## src/rtl/memory_arbiter_rv32.sv

```systemverilog
// Shares the rv32 core's single memory port between instruction fetch and load/store.
// Define MEMORY_ARBITER_ROUND_ROBIN_EN for round-robin conflicts instead of data priority with starvation override.
module memory_arbiter_rv32 #(
   parameter int ADDRESS_WIDTH    = 32,
   parameter int DATA_WIDTH       = 32,
   parameter int MEMORY_LATENCY   = 1,
   parameter int STARVATION_LIMIT = 4
) (
   input  logic                     clock,
   input  logic                     reset_n,
   input  logic                     fetch_request,
   input  logic [ADDRESS_WIDTH-1:0] fetch_address,
   output logic                     fetch_grant,
   output logic                     fetch_valid,
   output logic [DATA_WIDTH-1:0]    fetch_instruction,
   input  logic                     data_request,
   input  logic                     data_write,
   input  logic [ADDRESS_WIDTH-1:0] data_address,
   input  logic [DATA_WIDTH-1:0]    data_write_value,
   input  logic [3:0]               data_byte_enable,
   output logic                     data_grant,
   output logic                     data_valid,
   output logic [DATA_WIDTH-1:0]    data_read_value,
   output logic [ADDRESS_WIDTH-1:0] memory_read_address,
   output logic                     read_enable,
   input  logic [DATA_WIDTH-1:0]    memory_read_value,
   output logic                     write_enable,
   output logic [DATA_WIDTH-1:0]    memory_write_value,
   output logic [3:0]               memory_byte_enable,
   output logic                     busy
);

   localparam int LAT_W = (MEMORY_LATENCY > 1) ? $clog2(MEMORY_LATENCY) : 1;

   typedef enum logic [1:0] {
      ST_IDLE,
      ST_ACCESS,
      ST_WAIT,
      ST_RESPOND
   } state_t;

   state_t                   state_q, state_d;
   logic [LAT_W-1:0]         wait_cnt_q, wait_cnt_d;
   logic                     owner_fetch_q, owner_fetch_d;
   logic                     is_write_q, is_write_d;
   logic                     fetch_grant_q, fetch_grant_d;
   logic                     fetch_valid_q, fetch_valid_d;
   logic [DATA_WIDTH-1:0]    fetch_instruction_q, fetch_instruction_d;
   logic                     data_grant_q, data_grant_d;
   logic                     data_valid_q, data_valid_d;
   logic [DATA_WIDTH-1:0]    data_read_value_q, data_read_value_d;
   logic [ADDRESS_WIDTH-1:0] address_q, address_d;
   logic                     read_enable_q, read_enable_d;
   logic                     write_enable_q, write_enable_d;
   logic [DATA_WIDTH-1:0]    write_value_q, write_value_d;
   logic [3:0]               byte_enable_q, byte_enable_d;
   logic                     busy_q, busy_d;
   logic                     fetch_wins, data_wins;

`ifdef MEMORY_ARBITER_ROUND_ROBIN_EN
   logic last_fetch_q, last_fetch_d;

   // On a conflict the side that lost the previous arbitration goes first.
   always_comb begin
      fetch_wins = fetch_request && (!data_request || !last_fetch_q);
      data_wins  = data_request && !fetch_wins;
   end
`else
   localparam int STARVE_W = $clog2(STARVATION_LIMIT + 1);
   logic [STARVE_W-1:0] starve_q, starve_d;

   always_comb begin
      fetch_wins = fetch_request &&
                   (!data_request || (starve_q == STARVE_W'(STARVATION_LIMIT)));
      data_wins  = data_request && !fetch_wins;
   end
`endif

   always_comb begin
      state_d             = state_q;
      wait_cnt_d          = wait_cnt_q;
      owner_fetch_d       = owner_fetch_q;
      is_write_d          = is_write_q;
      fetch_grant_d       = 1'b0;
      fetch_valid_d       = 1'b0;
      fetch_instruction_d = fetch_instruction_q;
      data_grant_d        = 1'b0;
      data_valid_d        = 1'b0;
      data_read_value_d   = data_read_value_q;
      address_d           = '0;
      read_enable_d       = 1'b0;
      write_enable_d      = 1'b0;
      write_value_d       = '0;
      byte_enable_d       = '0;
`ifdef MEMORY_ARBITER_ROUND_ROBIN_EN
      last_fetch_d        = last_fetch_q;
`else
      starve_d            = starve_q;
`endif
      case (state_q)
         ST_IDLE, ST_RESPOND: begin
            state_d = ST_IDLE;
            if (fetch_wins) begin
               state_d       = ST_ACCESS;
               owner_fetch_d = 1'b1;
               is_write_d    = 1'b0;
               fetch_grant_d = 1'b1;
               read_enable_d = 1'b1;
               address_d     = fetch_address;
            end else if (data_wins) begin
               state_d        = ST_ACCESS;
               owner_fetch_d  = 1'b0;
               is_write_d     = data_write;
               data_grant_d   = 1'b1;
               read_enable_d  = !data_write;
               write_enable_d = data_write;
               address_d      = data_address;
               if (data_write) begin
                  write_value_d = data_write_value;
                  byte_enable_d = data_byte_enable;
               end
            end
`ifdef MEMORY_ARBITER_ROUND_ROBIN_EN
            if (fetch_wins) begin
               last_fetch_d = 1'b1;
            end else if (data_wins) begin
               last_fetch_d = 1'b0;
            end
`else
            if (!fetch_request || fetch_wins) begin
               starve_d = '0;
            end else if (starve_q != STARVE_W'(STARVATION_LIMIT)) begin
               starve_d = starve_q + 1'b1;
            end
`endif
         end
         ST_ACCESS: begin
            if (is_write_q) begin
               state_d      = ST_RESPOND;
               data_valid_d = 1'b1;
            end else begin
               state_d    = ST_WAIT;
               wait_cnt_d = '0;
            end
         end
         ST_WAIT: begin
            // Memory data is captured on the last latency cycle and presented in RESPOND.
            if (wait_cnt_q == LAT_W'(MEMORY_LATENCY - 1)) begin
               state_d = ST_RESPOND;
               if (owner_fetch_q) begin
                  fetch_valid_d       = 1'b1;
                  fetch_instruction_d = memory_read_value;
               end else begin
                  data_valid_d      = 1'b1;
                  data_read_value_d = memory_read_value;
               end
            end else begin
               wait_cnt_d = wait_cnt_q + 1'b1;
            end
         end
         default: state_d = ST_IDLE;
      endcase
      busy_d = (state_d == ST_ACCESS) || (state_d == ST_WAIT);
   end

   always_ff @(posedge clock or negedge reset_n) begin
      if (!reset_n) begin
         state_q             <= ST_IDLE;
         wait_cnt_q          <= '0;
         owner_fetch_q       <= 1'b0;
         is_write_q          <= 1'b0;
         fetch_grant_q       <= 1'b0;
         fetch_valid_q       <= 1'b0;
         fetch_instruction_q <= '0;
         data_grant_q        <= 1'b0;
         data_valid_q        <= 1'b0;
         data_read_value_q   <= '0;
         address_q           <= '0;
         read_enable_q       <= 1'b0;
         write_enable_q      <= 1'b0;
         write_value_q       <= '0;
         byte_enable_q       <= '0;
         busy_q              <= 1'b0;
`ifdef MEMORY_ARBITER_ROUND_ROBIN_EN
         last_fetch_q        <= 1'b0;
`else
         starve_q            <= '0;
`endif
      end else begin
         state_q             <= state_d;
         wait_cnt_q          <= wait_cnt_d;
         owner_fetch_q       <= owner_fetch_d;
         is_write_q          <= is_write_d;
         fetch_grant_q       <= fetch_grant_d;
         fetch_valid_q       <= fetch_valid_d;
         fetch_instruction_q <= fetch_instruction_d;
         data_grant_q        <= data_grant_d;
         data_valid_q        <= data_valid_d;
         data_read_value_q   <= data_read_value_d;
         address_q           <= address_d;
         read_enable_q       <= read_enable_d;
         write_enable_q      <= write_enable_d;
         write_value_q       <= write_value_d;
         byte_enable_q       <= byte_enable_d;
         busy_q              <= busy_d;
`ifdef MEMORY_ARBITER_ROUND_ROBIN_EN
         last_fetch_q        <= last_fetch_d;
`else
         starve_q            <= starve_d;
`endif
      end
   end

   assign fetch_grant         = fetch_grant_q;
   assign fetch_valid         = fetch_valid_q;
   assign fetch_instruction   = fetch_instruction_q;
   assign data_grant          = data_grant_q;
   assign data_valid          = data_valid_q;
   assign data_read_value     = data_read_value_q;
   assign memory_read_address = address_q;
   assign read_enable         = read_enable_q;
   assign write_enable        = write_enable_q;
   assign memory_write_value  = write_value_q;
   assign memory_byte_enable  = byte_enable_q;
   assign busy                = busy_q;

endmodule
```

## config.mk

```make
export PLATFORM = asap7
export DESIGN_NAME = memory_arbiter_rv32
export DESIGN_NICKNAME = d
export VERILOG_FILES = /design/src/rtl/memory_arbiter_rv32.sv
export SDC_FILE = /design/constraint.sdc
export NUM_CORES = 1
export LEC_CHECK = 0
export BUFFER_PORTS_ARGS = -buffer_cell BUFx2_ASAP7_75t_R
export CAP_MARGIN = 20
export CELL_PAD_IN_SITES_DETAIL_PLACEMENT = 1
export CELL_PAD_IN_SITES_GLOBAL_PLACEMENT = 1
export CORE_UTILIZATION = 40
export CORNER = WC
export DETAILED_ROUTE_END_ITERATION = 10
export PLACE_DENSITY_LB_ADDON = 0.1
export SLEW_MARGIN = 20
export SYNTH_ARGS = -nofsm -noshare
export SYNTH_HDL_FRONTEND = slang
export SYNTH_SLANG_ARGS = --single-unit
```

## constraint.sdc

```tcl
# times in ps, capacitances in fF
create_clock -name clock -period 560 [get_ports clock]
set_input_delay 112 -clock clock [delete_from_list [all_inputs] [get_ports clock]]
set_output_delay 112 -clock clock [all_outputs]
set_load 0.5 [all_outputs]
```

# Yosys cells after proc, flatten, opt, wreduce, memory -nomap -nowiden
# Index checks and enable logic that the tools add are counted.
[classes]
n_addsub = 2
eq_ne = 8
n_reduce_logical = 19
mux = 43
bitwise = 2
[op_table]
columns = ["operator", "n"]
rows = [
  ["$mux W32", 7],
  ["$mux W1", 26],
  ["$mux W4", 4],
  ["$eq A2 B2 Y1 const B", 3],
  ["$mux W3", 2],
  ["$pmux W2 S3", 1],
  ["$reduce_and A2 Y1", 3],
  ["$reduce_and A3 Y1", 2],
  ["$reduce_bool A2 Y1", 3],
  ["$eq A2 B1 Y1 const B", 2],
  ["$logic_not A1 Y1", 4],
  ["$pmux W1 S2", 2],
  ["$add A3 B1 Y3 const B", 1],
  ["$eq A3 B3 Y1 const B", 1],
  ["$logic_or A1 B1 Y1", 3],
  ["$ne A3 B3 Y1 const B", 1],
  ["$logic_and A1 B1 Y1", 2],
  ["$logic_not A2 Y1", 1],
  ["$mux W2", 1],
  ["$ne A2 B2 Y1 const B", 1],
  ["$not A1 Y1", 2],
  ["$reduce_or A2 Y1", 1],
  ["$add A1 B1 Y1 const B", 1],
]
[word_totals]
regBits = 147
output_inout_bits = 139
wordCells = 91
input_bits = 137

# Logic depth before layout (Yosys ltp)
# Gate-level depths: netlist (run 1).
[depth]
word_depth = 10
mapped_depth = 6
mapped_depth_nobuf = 5

# Worst setup path before layout (run 1)
# No wires, ideal clock.
[synth_path]
path_type = "register to register"
startpoint = "register state_q[1]"
endpoint = "register write_value_q[10] (netlist: memory_write_value[10])"
arrival_ps = 331.5
path_slack_ps = 195.4
stages_incl_launch_ff = 7
period_less_slack_ps = 364.6
required_ps = 526.9
n_path_buf = 2
setup_ps = 33.1
cell_sequence = "DFFASRHQNx1 -> XNOR2x1 -> NAND2x1 -> AOI211x1 -> BUFx6f -> BUFx12f -> AND2x4"
[synth_via]
elab_chain_cells = 3
word_cells_on_any_way = 4
cone_classes = "eq/ne (1); mux (1); reduce/logical (2)"
[synth_rtl]
columns = ["item", "line", "rtl"]
rows = [
  ["from (decl)", "42", "state_t state_q, state_d;"],
  ["from (signal assigned)", "190", "state_q <= state_d;"],
  ["$eq A2 B2 Y1 / $logic_not A2 Y1 (equally long branches)", "100", "case (state_q)"],
  ["$reduce_or A2 Y1 *", "100", ""],
  ["$mux W32 *", "100", ""],
  ["named net write_value_d[10]", "55", "logic [DATA_WIDTH-1:0] write_value_q, write_value_d;"],
  ["to (signal assigned)", "203", "write_value_q <= write_value_d;"],
  ["to (decl)", "55", ""],
]
# The timed path passes the listed nets; every way through them passes the cells marked *.
# A chain may end at the register's enable or synchronous reset.

# Worst setup path in the final report (run 1)
[layout_path]
startpoint = "register starve_q[2]"
endpoint = "register write_value_q[22] (netlist: memory_write_value[22])"
[layout_via]
elab_chain_cells = 8
[layout_rtl]
columns = ["item", "line", "rtl"]
rows = [
  ["from (decl)", "70", "logic [STARVE_W-1:0] starve_q, starve_d;"],
  ["from (signal assigned)", "209", "starve_q <= starve_d;"],
  ["$eq A3 B3 Y1 *", "74", "(!data_request || (starve_q == STARVE_W'(STARVATION_LIMIT)));"],
  ["$logic_or A1 B1 Y1 *", "74", ""],
  ["$logic_and A1 B1 Y1 *", "73", "fetch_wins = fetch_request &&"],
  ["$logic_not A1 Y1", "75", "data_wins = data_request && !fetch_wins;"],
  ["$logic_and A1 B1 Y1", "75", ""],
  ["$mux W32", "110", "end else if (data_wins) begin"],
  ["$mux W32 *", "103", "if (fetch_wins) begin"],
  ["$mux W32 *", "100", ""],
  ["named net write_value_d[22]", "55", ""],
]
# Marks and branches as above.

==> run summary, run 1 <==
Total power = 989.2 µW
R2R depth = 5
Per-cell routed wire length = 1.901 µm
Psw = 330.3 µW
# IOs = 276
Worst vdd ir = 3.719 mV
Commonest non-fill, non-tap cell in the layout = BUFx2
Crit path to = memory_write_value[22]$_DFF_PN0_
Netlist Area Pre-Place = 93.09 µm²
H-tree levels = 4
Clock power frac = 0.220
Max-slew violations = 0
Die width = 17.26 µm
CTS tree = built
Max-cap check violation count = 0
Register area share after synthesis = 0.5945
CP Cell Sequence = INVx1 -> AO31x2 -> AOI211x1 -> BUFx3 -> AND2x4
Drt total wl = 2218 µm
I/O Buffers = 275
Post-Route Skew = 8.744 ps
Critical path class = flop to flop
Worst Setup End Kind = flop
Die area = 297.7 µm²
Worst setup SP type = flop
GP Congestion = 0.5447
Core area = 230.2 µm²
Max clock buf depth = 2
Initial core utilization = 0.4043
Routed vias/inst = 5.813
Worst endpoint required time = 673 ps
Drt drc = 0
Worst reg2reg setup slack = 123 ps
Outcome = completed
Total CTS buffers = 17
Worst path slowest cell = DFFASRHQNx1
Crit-path leading delay family = buffers and inverters
FF-to-FF Start = starve_q[2]$_DFFE_PN0P_
Rel. slew slack = 0.4093
Most frequent cells in the layout = BUFx2, INVx1, DFFASRHQNx1, TIEHIx1, AO21x1
Final hold vios = 0
Tightest Hold Check Type = input port to async pin
Row Count = 56
Final setup fails = 0
Beginning of the critical path = starve_q[2]$_DFFE_PN0P_
Number of synthesized register bits = 146
Unrepaired setup endpoints after global routing = false
DR iter-0 viols = 141
Minimum clock period = 437.2 ps
Crit path max fanout = 38
Largest net degree at the start of global routing = 79
Layout area overhead = 35.61%
CP Data Arrival Time = 550 ps
Clk slew on worst S/H paths = 26 ps
Vias = 6784
Clock Sinks = 146
GRT Overall Usage = 0.09174
Syn Area/Cell = 0.1485 µm²
Final #Nets = 1179
Worst-skew pair later-pin latency = 124 ps
DP Wirelength = 1683 µm
Final Cycle Share = 0.7807
Post-CTS Resized = 0
ANT cells = 0
Share of cells above drive strength 1 = 0.3791
Power share of the combinational group = 0.413
Seq pwr share = 0.368
Synth cell types = 26
Measured slew at the worst slew-check pin = 189.0 ps
Gr ovfl total = 0
R2r endpoint = memory_write_value[22]$_DFF_PN0_
Slowest cell delay on critical path = 102 ps
Ys Warns = 1
Bufs and invs on worst path = 2
DRT Pass-1 Iters = 4
First-pass GRT wire length = 3485 µm
CTS root buf = BUFx4
Post-route ant nets = 0
Cell count after synthesis = 627
Leak = 1.266 µW
Peak Freq = 2.287 GHz
Vias in the first global route = 6906
Pint = 657.5 µW
CP Depth = 5
Sw frac = 0.3340
Die Height = 17.26 µm
Power Density = 7835 nW/µm²
Setup TNS = 0 ps
[state kept, by name, indices dropped and copies added, names as in the netlist, 2 cells and up]
signal and cells:
state_q 2, starve_q 3, memory_write_value 32, memory_read_address 32, fetch_instruction 32, data_read_value 32
memory_byte_enable 4
[power groups by stage]
stage          registers [µW]  logic [µW]  clock network [µW]
6_report                  364         408                 217
5_1_grt                   369         437                 227
4_1_cts                   364         414                 220
3_5_place_dp              369         413                   0
3_3_place_gp              368         408                   0
2_1_floorplan             364         289                   0
[cell type report]
type                       instances  area, µm²
clock buffer                      19      3.616
clock inverter                    13      1.662
fill                            1698      104.0
inverter                         151      6.648
multi-input combinational        291      27.67
sequential                       146      55.35
tap                              112      3.266
tie                              146      6.386
timing repair buffer             289      21.65
[how the worst min path moves through the flow]
stage | endpoint | startpoint | slack, ps
after floorplan | busy$_DFF_PN0_ | reset_n | 84
after CTS | memory_write_value[0]$_DFF_PN0_ | reset_n | 10
after detailed placement | state_q[0]$_DFF_PN0_ | is_write_q$_DFFE_PN0P_ | 87
after global placement | state_q[0]$_DFF_PN0_ | is_write_q$_DFFE_PN0P_ | 87
final | memory_write_value[0]$_DFF_PN0_ | reset_n | 10
after global routing | memory_write_value[7]$_DFF_PN0_ | data_write_value[7] | 5
[metal layers]
metal	vias up	track usage	routed length [µm]	share of wire
M1	2606	-	-	-
M2	3577	0.1814	760	0.34
M3	419	0.1773	1047	0.47
M4	178	0.05229	239	0.11
M5	2	0.04397	171	0.077
M6	2	0	0	0
M7	-	0	0	0
[cell usage after synthesis]
master	count	area, µm²
NAND2x1	3	0.2624
OA21x2	4	0.4082
AND4x1	33	3.368
BUFx6f	2	0.2916
AOI211x1	1	0.1750
BUFx2	27	1.968
AND3x4	1	0.2041
BUFx3	7	0.6124
XNOR2x1	1	0.1750
INVx3	1	0.07290
AOI21x1	1	0.1166
AOI22x1	1	0.1458
AO21x1	103	9.010
AO31x2	1	0.2333
AND2x2	49	4.287
OR2x2	2	0.1750
BUFx12f	2	0.5249
DFFASRHQNx1	146	55.35
OR3x1	1	0.08748
NOR2x1	33	2.887
OA211x2	1	0.1166
OR4x1	1	0.1021
AND2x4	19	2.770
TIEHIx1	1	0.04374
INVx1	150	6.561
AND3x1	36	3.149
[what timing repair did]
action / CTS / global route
hold buffers: 0 / 1
setup buffers: 0 / 0
hold endpoints to repair: 0 / 38
[cell families after synthesis]
kind of cell / synth area share
flip-flops: 0.5945
AND/OR/NAND/NOR: 0.1857
other: 0.0004699
XOR/XNOR: 0.001879
AO/OA/AOI/OAI: 0.1096
buffers and inverters: 0.1078
[per-stage QoR]
stage          std cells  utilization  instance area (µm²)  hold WS [ps]  setup WS (ps)
5_1_grt             1167       0.5483                126.2         5.174          104.7
6_report            1167       0.5483                126.2         9.841          122.8
3_5_place_dp        1133       0.5237                120.6         87.40          79.97
4_1_cts             1165       0.5466                125.9         10.12          126.2
2_1_floorplan        772            -                99.44         83.75          195.4
3_3_place_gp        1133       0.5237                120.6         86.74          83.65
(Power assumes the default switching activity.)
==> run 2, diff against run 1 <==
--- a/config.mk
+++ b/config.mk
@@ -9,7 +9,7 @@
 export CAP_MARGIN = 20
 export CELL_PAD_IN_SITES_DETAIL_PLACEMENT = 1
 export CELL_PAD_IN_SITES_GLOBAL_PLACEMENT = 1
-export CORE_UTILIZATION = 40
+export CORE_UTILIZATION = 35
 export CORNER = WC
 export DETAILED_ROUTE_END_ITERATION = 10
 export PLACE_DENSITY_LB_ADDON = 0.1
==> constraint.sdc (replaced) <==
# times in ps, capacitances in fF
create_clock -name clock -period 350 [get_ports clock]
set_input_delay 70 -clock clock [delete_from_list [all_inputs] [get_ports clock]]
set_output_delay 70 -clock clock [all_outputs]
set_load 0.5 [all_outputs]
==> run summary, run 2 (synthesized netlist as in run 1, its figures left out) <==
Outcome = finished with violations
Failing checks = negative setup slack
Die Height = 18.31 µm (+6.1%)
Multi-input gate area in the final layout = 27.86 µm² (+0.69%)
DR iter-0 viols = 171 (+21%)
Crit path max fanout = 10 (-74%)
Final hold vios = 0 (unchanged)
Power Density = 11950 nW/µm² (+52%)
Placed Cells = 1164 (+2.7%)
Commonest non-fill, non-tap cell in the layout = BUFx2
GRT Overall Usage = 0.09313 (+0.001395)
Fin cells = 1455 (+25%)
CP Cell Sequence = BUFx3 -> OR3x2 -> INVx4 -> BUFx6f -> OA21x2
Share of cells above drive strength 1 = 0.5124 (+0.1332)
Max-cap check violation count = 0 (unchanged)
GP Congestion = 0.5410 (-0.68%)
Clk slew on worst S/H paths = 24 ps (-2 ps)
H-tree levels = 4 (unchanged)
Final core utilization = 0.5728 (+0.02444)
Row Count = 60 (+7.1%)
Post-route ant nets = 0 (unchanged)
Clock Sinks = 146 (unchanged)
ANT cells = 0 (unchanged)
Final setup fails = 8 (+8)
Leak = 1.658 µW (+31%)
CP Data Arrival Time = 444 ps (-106 ps)
Worst Setup End Kind = flop
Gr ovfl total = 0 (unchanged)
Worst vdd ir = 5.657 mV (+52%)
Rel. slew slack = 0.5810 (+0.1718)
Fillers = 2061 (+21%)
Total CTS buffers = 17 (unchanged)
Drt total wl = 2725 µm (+23%)
Critical path class = flop to flop
Initial core utilization = 0.3535 (-0.05078)
Layout area overhead = 62.01%
Most frequent cells in the layout = BUFx2, INVx1, DFFASRHQNx1, TIEHIx1, AO21x1
Total power = 1802 µW (+82%)
DRT Pass-1 Iters = 4 (unchanged)
Peak Freq = 2.836 GHz (+24%)
Drt drc = 0 (unchanged)
M3 WL = 1371 µm (+31%)
Largest net degree at the start of global routing = 51 (-35%)
Worst-skew pair later-pin latency = 124 ps (about the same)
Unrepaired setup endpoints after global routing = true
R2R depth = 5 (unchanged)
Dpl ws = -5.796 ps (-85.77 ps)
CTS tree = built
Hold depth = 3
Per-cell routed wire length = 1.873 µm (-1.5%)
DR WL M4 = 264 µm (+10%)
Core area = 263.3 µm² (+14%)
DP Wirelength = 1763 µm (+4.8%)
Worst path slowest cell = DFFASRHQNx1
Setup WS post-layout = -2.667 ps (-125.5 ps)
Minimum clock period = 352.7 ps (-84.51 ps)
# IOs = 276 (unchanged)
Die area = 335.2 µm² (+13%)
Slowest cell delay on critical path = 102 ps (about the same)
Die width = 18.31 µm (+6.1%)
Worst setup SP type = flop
Final #Nets = 1459 (+24%)
Max clock buf depth = 2 (unchanged)
Length of routed wiring on M2 = 969 µm (+28%)
Post-Route Skew = 8.012 ps (-0.7313 ps)
Vias in the first global route = 7855 (+14%)
Max-slew violations = 0 (unchanged)
Sequential standard cell area = 55.35 µm² (unchanged)
Routed vias/inst = 5.650 (-2.8%)
Worst endpoint required time = 441 ps (-231 ps)
First-pass GRT wire length = 4018 µm (+15%)
Tightest Hold Check Type = input port to flop
Vias = 8221 (+21%)
Final Cycle Share = 1.008 (+0.2269)
I/O Buffers = 275 (unchanged)
Measured slew at the worst slew-check pin = 134.1 ps (-54.96 ps)
CTS root buf = BUFx4
==> run 2: final cells by class <==
cell class | instances | share of cell area
clock buffer | 19 | 0.02398
clock inverter | 13 | 0.01798
inverter | 151 | 0.04447
multi-input combinational | 291 | 0.1847
sequential | 146 | 0.3670
tap | 120 | 0.02320
tie | 146 | 0.04234
timing repair buffer | 569 | 0.2963
==> run 2: worst max-delay path, delay by kind of cell, from the launching register on <==
family,cells,cell delay (ps)
flip-flops,1,102
buffers and inverters,3,109
AND/OR/NAND/NOR,1,75
AO/OA/AOI/OAI,1,33
==> run 2: stage by stage <==
stage | TNS, ps | hold WS, ps | cell area [µm²]
final | -9.526 | 7.736 | 150.8
after global routing | -711.5 | 1.096 | 150.8
after CTS | -9.295 | 0.005496 | 145.2
after detailed placement | -73.90 | 90.93 | 123.5
after global placement | -0.2243 | 90.33 | 123.5
after floorplan | -159.6 | 41.75 | 99.44
==> run 2: repair_timing <==
| item | CTS | global route |
|---|---|---|
| pin swaps | 1 | 22 |
| hold endpoints to repair | 182 | 38 |
| endpoints found under the setup margin | 71 | 186 |
| hold buffers | 191 | 20 |
| cloned | 1 | 5 |
| setup buffers | 13 | 30 |
==> run 2: power breakdown <==
part	total, µW	internal [µW]	switching (µW)
Sequential	574	521	53.3
Combinational	862	496	365
Clock	365	188	176
Total	1800	1210	595
==> run 2: routing by layer <==
| metal | track usage | share of wire | up-vias |
|---|---|---|---|
| M4 | 0.04047 | 0.097 | 164 |
| M7 | 0 | 0 | - |
| M5 | 0.03263 | 0.044 | 0 |
| M6 | 0 | 0 | 0 |
| M2 | 0.1970 | 0.36 | 4362 |
| M3 | 0.1881 | 0.50 | 529 |
| M1 | - | - | 3166 |
==> run 2: final timing paths <==
path                                                          end  slack, ps                    from
worst max-delay path             fetch_instruction[0]$_DFFE_PN0P_         -3    state_q[1]$_DFF_PN0_
worst min-delay path              data_read_value[16]$_DFFE_PN0P_          8   memory_read_value[16]
worst max register to register   fetch_instruction[0]$_DFFE_PN0P_         -3    state_q[1]$_DFF_PN0_
worst min register to register               state_q[0]$_DFF_PN0_         84  is_write_q$_DFFE_PN0P_
max in group asynchronous       memory_read_address[25]$_DFF_PN0_        253                 reset_n
min in group asynchronous       memory_read_address[20]$_DFF_PN0_         24                 reset_n
==> run 3, diff against run 2 <==
--- a/config.mk
+++ b/config.mk
@@ -7,9 +7,7 @@
 export LEC_CHECK = 0
 export BUFFER_PORTS_ARGS = -buffer_cell BUFx2_ASAP7_75t_R
 export CAP_MARGIN = 20
-export CELL_PAD_IN_SITES_DETAIL_PLACEMENT = 1
-export CELL_PAD_IN_SITES_GLOBAL_PLACEMENT = 1
-export CORE_UTILIZATION = 35
+export CORE_UTILIZATION = 40
 export CORNER = WC
 export DETAILED_ROUTE_END_ITERATION = 10
 export PLACE_DENSITY_LB_ADDON = 0.1
==> run summary, run 3 (synthesized netlist as in run 1, its figures left out) <==
Outcome = finished with violations
Failing checks = negative setup slack
Largest net degree at the start of global routing = 47 (-7.8%)
Post-Route Skew = 9.038 ps (+1.026 ps)
Die width = 17.26 µm (-5.8%)
Worst endpoint required time = 461 ps (+19 ps)
Sequential standard cell area = 55.35 µm² (unchanged)
Slowest cell delay on critical path = 103 ps (about the same)
Final hold vios = 0 (unchanged)
Worst-skew pair later-pin latency = 124 ps (about the same)
Measured slew at the worst slew-check pin = 144.3 ps (+10.24 ps)
Commonest non-fill, non-tap cell in the layout = BUFx2
Vias = 7991 (-2.8%)
Die Height = 17.26 µm (-5.8%)
Tightest Hold Check Type = input port to flop
CP Data Arrival Time = 469 ps (+25 ps)
Crit path max fanout = 11 (+1)
Gr ovfl total = 0 (unchanged)
Routed vias/inst = 5.620 (-0.54%)
Bufs and invs on worst path = 3 (unchanged)
Crit-path leading delay family = buffers and inverters
Max-cap check violation count = 0 (unchanged)
Power Density = 11770 nW/µm² (-1.5%)
H-tree levels = 4 (unchanged)
R2r endpoint = fetch_instruction[13]$_DFFE_PN0P_
Final setup fails = 25 (+17)
Per-cell routed wire length = 1.683 µm (-10%)
Setup TNS = -108.5 ps (-98.95 ps)
Hold_sp = memory_read_value[20]
CTS tree = built
Final Cycle Share = 1.025 (+0.01711)
Fillers = 1266 (-39%)
Most frequent cells in the layout = BUFx2, INVx1, DFFASRHQNx1, TIEHIx1, AO21x1
Rel. slew slack = 0.5490 (-0.03201)
Clk slew on worst S/H paths = 24 ps (about the same)
Drt total wl = 2393 µm (-12%)
Peak Freq = 2.788 GHz (-1.7%)
Worst reg2reg setup slack = -9 ps (-6 ps)
Worst Setup End Kind = flop
Worst vdd ir = 4.494 mV (-21%)
Share of cells above drive strength 1 = 0.5038 (-0.008543)
Worst path slowest cell = DFFASRHQNx1
Row Count = 56 (-6.7%)
DP Wirelength = 1638 µm (-7.1%)
ANT cells = 0 (unchanged)
Leak = 1.638 µW (-1.2%)
Post-route ant nets = 0 (unchanged)
R2R depth = 6 (+1)
FF-to-FF Start = state_q[1]$_DFF_PN0_
Clock Sinks = 146 (unchanged)
Max-slew violations = 0 (unchanged)
GRT Overall Usage = 0.09400 (+0.0008667)
CP Cell Sequence = BUFx3 -> OR3x2 -> BUFx6f -> BUFx12f -> AND2x2 -> AO21x1
Total CTS buffers = 17 (unchanged)
Total power = 1741 µW (-3.4%)
Hold depth = 3 (unchanged)
Core area = 230.2 µm² (-13%)
Unrepaired setup endpoints after global routing = true
I/O Buffers = 275 (unchanged)
Hold EP = fetch_instruction[20]$_DFFE_PN0P_
GP Congestion = 0.5482 (+1.3%)
First-pass GRT wire length = 3634 µm (-9.6%)
Layout area overhead = 58.87%
Die area = 297.7 µm² (-11%)
Worst setup SP type = flop
Final #Nets = 1434 (-1.7%)
Initial core utilization = 0.4043 (+0.05078)
Max clock buf depth = 2 (unchanged)
DR iter-0 viols = 120 (-30%)
Critical path class = flop to flop
Setup WS post-layout = -8.656 ps (-5.989 ps)
Minimum clock period = 358.7 ps (+5.989 ps)
DRT Pass-1 Iters = 4 (unchanged)
# IOs = 276 (unchanged)
Multi-input gate area in the final layout = 27.82 µm² (-0.16%)
Drt drc = 0 (unchanged)
Vias in the first global route = 7686 (-2.2%)
CTS root buf = BUFx4
==> run 3: changes by cell type in the layout (fill, tap and decap cells not counted), moves of 2 or more <==
cell,change
BUFx2,+10
BUFx3,-35
INVx5,+2
BUFx5,+2
BUFx12f,+3
CKINVDCx6p67,-4
BUFx6f,-6
==> run 3: metal layers <==
layer,global-route usage,vias to the layer above,wire [µm]
M3,0.1984,559,1229
M5,0.03274,0,118
M6,0,0,0
M7,0,-,0
M2,0.1879,4138,800
M1,-,3116,-
M4,0.04157,178,245
==> run 3: cell type report <==
type	count	share of cell area
Multi-Input combinational cell	291	0.1881
Inverter	151	0.04545
Sequential cell	146	0.3742
Clock buffer	21	0.02701
Clock inverter	11	0.01183
Tie cell	146	0.04318
Tap cell	112	0.02208
Timing Repair Buffer	544	0.2881
==> run 3: timing repair <==
item / in CTS / in global routing
endpoints found under the hold margin: 178 / 35
gates cloned: 0 / 6
pin swaps: 0 / 9
setup buffers: 3 / 31
hold buffers: 172 / 24
setup endpoints to repair: 62 / 164
==> run 3: power breakdown <==
group / internal [µW] / switching [µW]
Combinational: 456 / 347
Clock: 199 / 163
Sequential: 521 / 51.8
==> run 3: through the flow <==
| step | utilization | setup WS [ps] | cell area, µm² | std cells | hold slack, ps |
|---|---|---|---|---|---|
| global route | 0.6424 | -18.07 | 147.9 | 1422 | 0.01368 |
| CTS | 0.6151 | -6.122 | 141.6 | 1362 | 1.026 |
| detailed placement | 0.5331 | -14.27 | 122.7 | 1155 | 87.89 |
| floorplan | - | -8.512 | 99.44 | 772 | 41.75 |
| global placement | 0.5331 | -6.859 | 122.7 | 1155 | 88.99 |
| finish | 0.6424 | -8.656 | 147.9 | 1422 | 6.596 |
==> run 3: how the worst max path moves through the flow <==
stage	start	to	slack [ps]	cells after the start
detailed placement	state_q[0]$_DFF_PN0_	fetch_instruction[13]$_DFFE_PN0P_	-14	6
finish	state_q[1]$_DFF_PN0_	fetch_instruction[13]$_DFFE_PN0P_	-9	6
CTS	state_q[1]$_DFF_PN0_	fetch_instruction[19]$_DFFE_PN0P_	-6	5
global placement	state_q[0]$_DFF_PN0_	fetch_instruction[10]$_DFFE_PN0P_	-7	6
floorplan	state_q[1]$_DFF_PN0_	memory_write_value[10]$_DFF_PN0_	-9	6
global route	state_q[0]$_DFF_PN0_	memory_read_address[25]$_DFF_PN0_	-18	4
==> run 3: tightest hold or removal path, delay by kind of cell <==
kind / cells / cell delay (ps)
buf+inv: 2 / 53
compound gates: 1 / 30
